File: config.mk
export PLATFORM = ihp-sg13g2
export DESIGN_NAME = ofm_writeback
export DESIGN_NICKNAME = d
export VERILOG_FILES = /design/src/rtl/ofm_writeback.sv
export SDC_FILE = /design/constraint.sdc
export NUM_CORES = 1
export LEC_CHECK = 0
export BUFFER_PORTS_ARGS = -buffer_cell sg13g2_buf_2
export CORE_UTILIZATION = 52
export CTS_CLUSTER_DIAMETER = 200
export CTS_CLUSTER_SIZE = 7
export DETAILED_ROUTE_END_ITERATION = 10
export PLACE_DENSITY_LB_ADDON = 0.25
export SETUP_SLACK_MARGIN = 0.15
export SYNTH_ARGS = -nofsm -noshare
export SYNTH_HDL_FRONTEND = slang
export SYNTH_SLANG_ARGS = --single-unit
File: constraint.sdc
create_clock -name clk -period 1.85 [get_ports clk]
set_clock_uncertainty 0.1 [all_clocks]
set_input_delay 0.185 -clock clk [delete_from_list [all_inputs] [get_ports clk]]
set_output_delay 0.185 -clock clk [all_outputs]
set_load 0.02 [all_outputs]
File: src/rtl/ofm_writeback.sv
// ofm_writeback: output-feature writeback stage behind the CLP array.
// Takes Tm-lane beats (in_data qualified by in_valid), applies optional
// per-lane ReLU, packs BPW beats per DATA_BUS_WIDTH word and writes the
// words to consecutive addresses of the selected ping-pong bank. One
// start/descriptor covers one contiguous output tile.
//
// Ports:
//   clk, rst                      clock, synchronous active-high reset
//   start, base_addr, beat_count,
//   bank_sel, relu_en             tile command (honoured only when idle)
//   in_valid, in_data             CLP beat stream, no backpressure
//   wr_en, wr_addr, wr_data,
//   wr_bank                       registered memory write port
//   busy, done                    tile in progress / one-cycle completion
//   beats_written                 beats accepted in current/last tile
//   drop_err                      sticky: beat seen while not accepting
module ofm_writeback #(
  parameter int Tm             = 4,
  parameter int FEATURE_WIDTH  = 16,
  parameter int DATA_BUS_WIDTH = 128,
  parameter int ADDR_WIDTH     = 8
) (
  input  logic                        clk,
  input  logic                        rst,
  input  logic                        start,
  input  logic [ADDR_WIDTH-1:0]       base_addr,
  input  logic [15:0]                 beat_count,
  input  logic                        bank_sel,
  input  logic                        relu_en,
  input  logic                        in_valid,
  input  logic [Tm*FEATURE_WIDTH-1:0] in_data,
  output logic                        wr_en,
  output logic [ADDR_WIDTH-1:0]       wr_addr,
  output logic [DATA_BUS_WIDTH-1:0]   wr_data,
  output logic                        wr_bank,
  output logic                        busy,
  output logic                        done,
  output logic [15:0]                 beats_written,
  output logic                        drop_err
);
  localparam int BEAT_W = Tm * FEATURE_WIDTH;
  localparam int BPW    = DATA_BUS_WIDTH / BEAT_W;
  localparam int KW     = (BPW > 1) ? $clog2(BPW) : 1;

  typedef enum logic [1:0] {S_IDLE, S_COLLECT, S_FLUSH, S_DONE} state_t;
  state_t state, state_nxt;

  // Latched descriptor and packing state
  logic [ADDR_WIDTH-1:0]     waddr;
  logic [15:0]               bc_q;
  logic                      bank_q, relu_q;
  logic [KW-1:0]             k;
  logic [DATA_BUS_WIDTH-1:0] pack;

  logic                      accept, take, last, word_end;
  logic [BEAT_W-1:0]         beat_r;
  logic [DATA_BUS_WIDTH-1:0] pack_nxt;

  assign accept = (state == S_IDLE) && start;
  assign take   = (state == S_COLLECT) && in_valid;
  assign last   = take && ((beats_written + 16'd1) == bc_q);

  // State register
  always_ff @(posedge clk) begin
    if (rst) state <= S_IDLE;
    else     state <= state_nxt;
  end

  // Next-state logic
  always_comb begin
    state_nxt = state;
    case (state)
      S_IDLE:    if (start) state_nxt = (beat_count == 16'd0) ? S_DONE : S_COLLECT;
      S_COLLECT: if (last)  state_nxt = S_FLUSH;
      S_FLUSH:   state_nxt = S_DONE;
      S_DONE:    state_nxt = S_IDLE;
      default:   state_nxt = S_IDLE;
    endcase
  end

  // Beat conditioning and slot insertion; a word closes when the last slot
  // fills or the tile's final beat arrives (leaving upper slots zero).
  always_comb begin
    beat_r = in_data;
    if (relu_q) begin
      for (int l = 0; l < Tm; l++)
        if (in_data[(l+1)*FEATURE_WIDTH-1])
          beat_r[l*FEATURE_WIDTH +: FEATURE_WIDTH] = '0;
    end
    pack_nxt = pack;
    for (int s = 0; s < BPW; s++)
      if (k == KW'(s)) pack_nxt[s*BEAT_W +: BEAT_W] = beat_r;
    word_end = take && ((k == KW'(BPW-1)) || last);
  end

  // Registered datapath and outputs
  always_ff @(posedge clk) begin
    if (rst) begin
      waddr         <= '0;
      bc_q          <= '0;
      bank_q        <= 1'b0;
      relu_q        <= 1'b0;
      k             <= '0;
      pack          <= '0;
      wr_en         <= 1'b0;
      wr_addr       <= '0;
      wr_data       <= '0;
      wr_bank       <= 1'b0;
      busy          <= 1'b0;
      done          <= 1'b0;
      beats_written <= '0;
      drop_err      <= 1'b0;
    end else begin
      wr_en <= 1'b0;
      done  <= (state_nxt == S_DONE);
      busy  <= (state_nxt == S_COLLECT) || (state_nxt == S_FLUSH);
      // A beat alongside the accepted start is still dropped, so set wins.
      drop_err <= (drop_err & ~accept) | (in_valid & (state != S_COLLECT));

      if (accept) begin
        waddr         <= base_addr;
        bc_q          <= beat_count;
        bank_q        <= bank_sel;
        relu_q        <= relu_en;
        k             <= '0;
        pack          <= '0;
        beats_written <= '0;
      end

      if (take) begin
        beats_written <= beats_written + 16'd1;
        if (word_end) begin
          wr_en   <= 1'b1;
          wr_addr <= waddr;
          wr_data <= pack_nxt;
          wr_bank <= bank_q;
          waddr   <= waddr + ADDR_WIDTH'(1);
          k       <= '0;
          pack    <= '0;
        end else begin
          k    <= k + KW'(1);
          pack <= pack_nxt;
        end
      end
    end
  end
endmodule

# After elaboration in Yosys (flattened, before gate mapping)
# Index checks and enable logic that the tools add are counted.
# op_classes
n_addsub	3
n_eq_ne	8
muxes	23
bitwise_logic	5
n_reduce_logical	11
# ops
operator	count
$mux W128	3
$mux W64	3
$mux W15	4
$mux W16	2
$mux W8	3
$add A16 B1 Y16 const B	1
$eq A16 B16 Y1	1
$logic_not A16 Y1	1
$add A8 B1 Y8 const B	1
$eq A2 B2 Y1 const B	4
$pmux W2 S4	1
$mux W2	3
$eq A2 B1 Y1 const B	2
$logic_and A1 B1 Y1	4
$mux W1	4
$and A1 B1 Y1	2
$logic_not A2 Y1	1
$logic_or A1 B1 Y1	2
$ne A2 B1 Y1 const B	1
$not A1 Y1	2
$reduce_and A2 Y1	1
$reduce_bool A2 Y1	1
$reduce_or A2 Y1	1
$add A1 B1 Y1 const B	1
$or A1 B1 Y1	1
# totals
ff_bits	314
in_bits	94
output_inout_bits	157
wordCells	65

# Depth between registers and ports, before layout
# logic_depth
word_depth	7
mapped_depth	14
depth_no_buf	8

# Worst setup path before layout
# Ideal clock, no wire load.
# synth_timing
path_type	register to register
start	register beats_written[0]
end	register wr_data[15]
setup_time_ns	0.128
arrival_time_ns	1.813
required_time_ns	1.622
slack_ns	-0.191
path_stages_with_launch	14
cell_sequence	dfrbpq_1 buf_16 and4_1 buf_8 nand4_1 xnor2_1 nand4_1 nor4_2 a21o_2 buf_16 buf_16 buf_16 nor2_2 nor3_2
# synth_via
elab_chain_cells	6
# synth_rtl
item	line_no	source
start, declared	38	output logic [15:0] beats_written,
start signal, assigned	131	beats_written <= beats_written + 16'd1;
$add A16 B1 Y16	61	assign last = take && ((beats_written + 16'd1) == bc_q);
$eq A16 B16 Y1	61	
$logic_and A1 B1 Y1	61	
$logic_or A1 B1 Y1	93	word_end = take && ((k == KW'(BPW-1)) || last);
$logic_and A1 B1 Y1	93	
$reduce_and A2 Y1 (no source line)	-	
end signal, assigned	135	wr_data <= pack_nxt;
end, declared	34	output logic [DATA_BUS_WIDTH-1:0] wr_data,
# No other way between the ends.
# A chain may end at the register's enable or synchronous reset.

# Worst setup path after layout
# layout_timing
start	register beats_written[2]
end	register pack[105]
# layout_via
elab_chain_cells	7
# layout_rtl
item	line_no	source
$add A16 B1 Y16	61	
$eq A16 B16 Y1	61	
$logic_and A1 B1 Y1	61	
$logic_or A1 B1 Y1	93	
$logic_and A1 B1 Y1	93	
$mux W128	132	if (word_end) begin
$mux W128	130	if (take) begin
end signal, assigned	142	pack <= pack_nxt;
end, declared	53	logic [DATA_BUS_WIDTH-1:0] pack;
# No other way between the ends.

==> flow_summary.yaml <==
routing:
  vias: 12900
  wl_um: 61800
  routedWlPerCell_um: 26.5
  first_iter_violations: 682
  firstDrtPassIters: 4
  antenna_left: 0
  via_per_inst: 5.51
  remaining_drc_errors: 0
sta:
  fin_ws_ns: -0.230
  tightest_slew_ns: 0.312
  finalSetupViolCount: 275
  setup_tns_ns: -45.84
  finalHoldViolCount: 0
  period_minus_slack_ns: 2.08
  slew_headroom_pct: 87.6
  max_freq_mhz: 481
  drv_fanout: 0
  finalCritPeriodShare_pct: 112
  finalMaxSlewViolations: 0
  rsz0062_at_grt: "true"
min_path:
  min_to: "waddr[1]"
  hold_depth: 3
  hp-class: "primary input to flip-flop"
  worstHoldStart: "base_addr[1]"
grt:
  gr-total-overflow: 0
  grt.total_usage_pct: 10.8
  grt_util_metal3_pct: 16.8
  metal4_usage_pct: 0.319
  grt.busiest_layer: "Metal2"
  grt_max_degree: 9
  grtUsagemetal2_pct: 27.0
  grt_pass1_vias: 13600
  grt_antenna_before_repair: 0
  grt_pass1_wl_um: 93600
critical_path:
  r2r-end: "pack[105]"
  crit_path_start_kind: "flip-flop"
  cp_cell_sequence: "and4_2 -> buf_2 -> nand4_1 -> xnor2_1 -> a21o_1 -> nor4_2 -> buf_1 -> buf_1 -> a221oi_1 -> buf_2 -> buf_8 -> buf_16 -> buf_16 -> and2_1"
  r2r_cells: 14
  critical_path_class: "flip-flop to flip-flop"
  cp.depth: 14
  endpoint_kind: "flip-flop"
  crit_fanout: 8
  reg2reg_slack_ns: -0.23
  cp_slowest_cell: "and4_2"
  critical_path_buf_inv_count: 7
  worstPathRequired_ns: 1.95
  crit_family: "buffers and inverters"
  worstPathArrival_ns: 2.18
  slowest_delay_ns: 0.22
  r2r_start: "beats_written[2]"
status:
  status: "finished, violations left"
  violations: "negative setup slack"
synthesis:
  avgSynthCellArea_um2: 18.7
  ys_types: 36
  synth_ff_type: "dfrbpq_1"
  synthesis.area_um2: 28600
  netlist_instances: 1531
  ys.warnings.count: 1
  ys_seq_elements: 314
  synth_seq_area_share_pct: 53.8
clock_network:
  clockBufferDepth: 3
  worstSkewPairLatency_ns: 0.32
  cts-root-buf: "buf_8"
  htreeDepth: 3
  cts_inserted_buffers: 54
  clk_pin_slew_ns: 0.03
  cts_tree: "built"
  cts.sinks: 314
run:
  drv_cap: 0
power:
  p_leak_nw: 1230
  p_per_area_nw_per_um2: 423
  vdd.ir_drop.worst_mv: 14.6
  p_total_w: 0.0169
place:
  numPortBuffers: 250
  dp_hpwl_um: 46000
  place_inst: 2210
  dp_worst_setup_slack_ns: -0.250
  globalplace.congestion: 0.533
floorplan:
  core.rowCount: 61
  initial_utilization_pct: 53.0
  dieHeight_um: 269
  core_um2: 53900
  die_x_um: 269
  ioPinCount: 251
  taps: 0
  die_area_um2: 72600
cells_and_area:
  drive_above_1_share_pct: 32.5
  fin_nets: 2422
  fillers: 2205
  fin_cells: 2335
  antenna_cells: 0
  final_util_pct: 74.1
  area_delta_synth_final_pct: 39.8
-- metal layers --
| metal | routed length [um] | vias to the layer above |
|---|---|---|
| Metal4 | 1640 | 0 |
| Metal5 | 0 | - |
| Metal3 | 26700 | 263 |
| Metal2 | 33500 | 5871 |
| Metal1 | - | 6735 |
-- logic make-up after synthesis --
logic type	after synthesis	share of synthesized area, %
AND/OR/NAND/NOR	780	25.0
flip-flops	314	53.8
AO/OA/AOI/OAI	147	5.31
XOR/XNOR	13	0.660
buffers and inverters	142	6.67
multiplexers	134	8.51
other	1	0.0254
-- synthesized netlist by cell type, types with 14 or more instances --
cell,count,area (um2)
nor2_2,60,653
dfrbpq_1,314,15400
and2_1,131,1190
buf_1,72,523
mux2_1,134,2430
o21ai_1,14,127
nand2_1,74,537
a22oi_1,69,749
nand4_1,26,283
a21oi_1,50,454
nor3_1,82,744
buf_8,28,660
nor2_1,288,2090
nand3_1,17,154
nor3_2,61,996
-- repair_timing --
item | in CTS | in global routing
pin swaps | 104 | 101
endpoints found under the setup margin | 275 | 280
endpoints found under the hold margin | 29 | 0
gates resized for setup | 248 | 110
hold buffers | 27 | 0
setup buffers | 25 | 10
-- state kept, by name (all words and copies together) (netlist names) --
| signal | count |
|---|---|
| pack | 128 |
| relu_q | 1 |
| wr_en | 1 |
| k | 1 |
| busy | 1 |
| drop_err | 1 |
| done | 1 |
| waddr | 8 |
| beats_written | 16 |
| wr_data | 128 |
| wr_bank | 1 |
| wr_addr | 8 |
| bc_q | 16 |
| bank_q | 1 |
| state | 2 |
-- power breakdown --
group,internal [W],switching [W]
Clock,0.00414,0.00211
Combinational,0.000571,0.000640
Sequential,0.00937,0.0000611
-- per-stage QoR --
| stage | hold slack [ns] | cell area (um2) |
|---|---|---|
| 2_1_floorplan | 0.154 | 31300 |
| 6_report | 0.0500 | 40000 |
| 4_1_cts | 0.0175 | 39000 |
| 3_3_place_gp | 0.163 | 33900 |
| 3_5_place_dp | 0.165 | 33900 |
| 5_1_grt | 0.0201 | 40000 |
-- worst min-delay path, delay by kind of cell --
kind / cells / cell delay (ns)
buffers and inverters: 1 / 0.05
AO/OA/AOI/OAI: 2 / 0.17
-- placed cells by master, fill, tap and decap left out, drive strengths merged, types with 8 or more instances in the layout --
cell type and n:
buf 594, nor2 348, tiehi 314, dfrbpq 314
nor3 143, mux2 134, and2 131, nand2 74
a22oi 69, a21oi 53, dlygate4sd3 27, nand4 26
nand3 17, o21ai 14, inv 12, a21o 9
nor4 9, nand2b 8
-- final cells by class --
type                    instances  area, um2  share of cell area [%]
clock buffers                  62       2430                    6.07
clock inverters                 1       5.44                  0.0136
multi-input cells            1074      12100                    30.3
tie cells                     314       2280                    5.70
flip-flops and latches        314      15400                    38.5
repair buffers                559       7670                    19.2
inverters                      11       59.9                   0.150
-- worst max-delay path by stage --
stage                    to  slack (ns)        startpoint
2_1_floorplan   wr_data[15]       -0.09  beats_written[2]
3_5_place_dp      pack[109]       -0.25  beats_written[3]
4_1_cts            waddr[2]       -0.16  beats_written[3]
6_report          pack[105]       -0.23  beats_written[2]
5_1_grt           pack[105]       -0.34  beats_written[2]
3_3_place_gp   wr_data[108]       -0.18  beats_written[2]
Power figures use the tool's default switching activity.
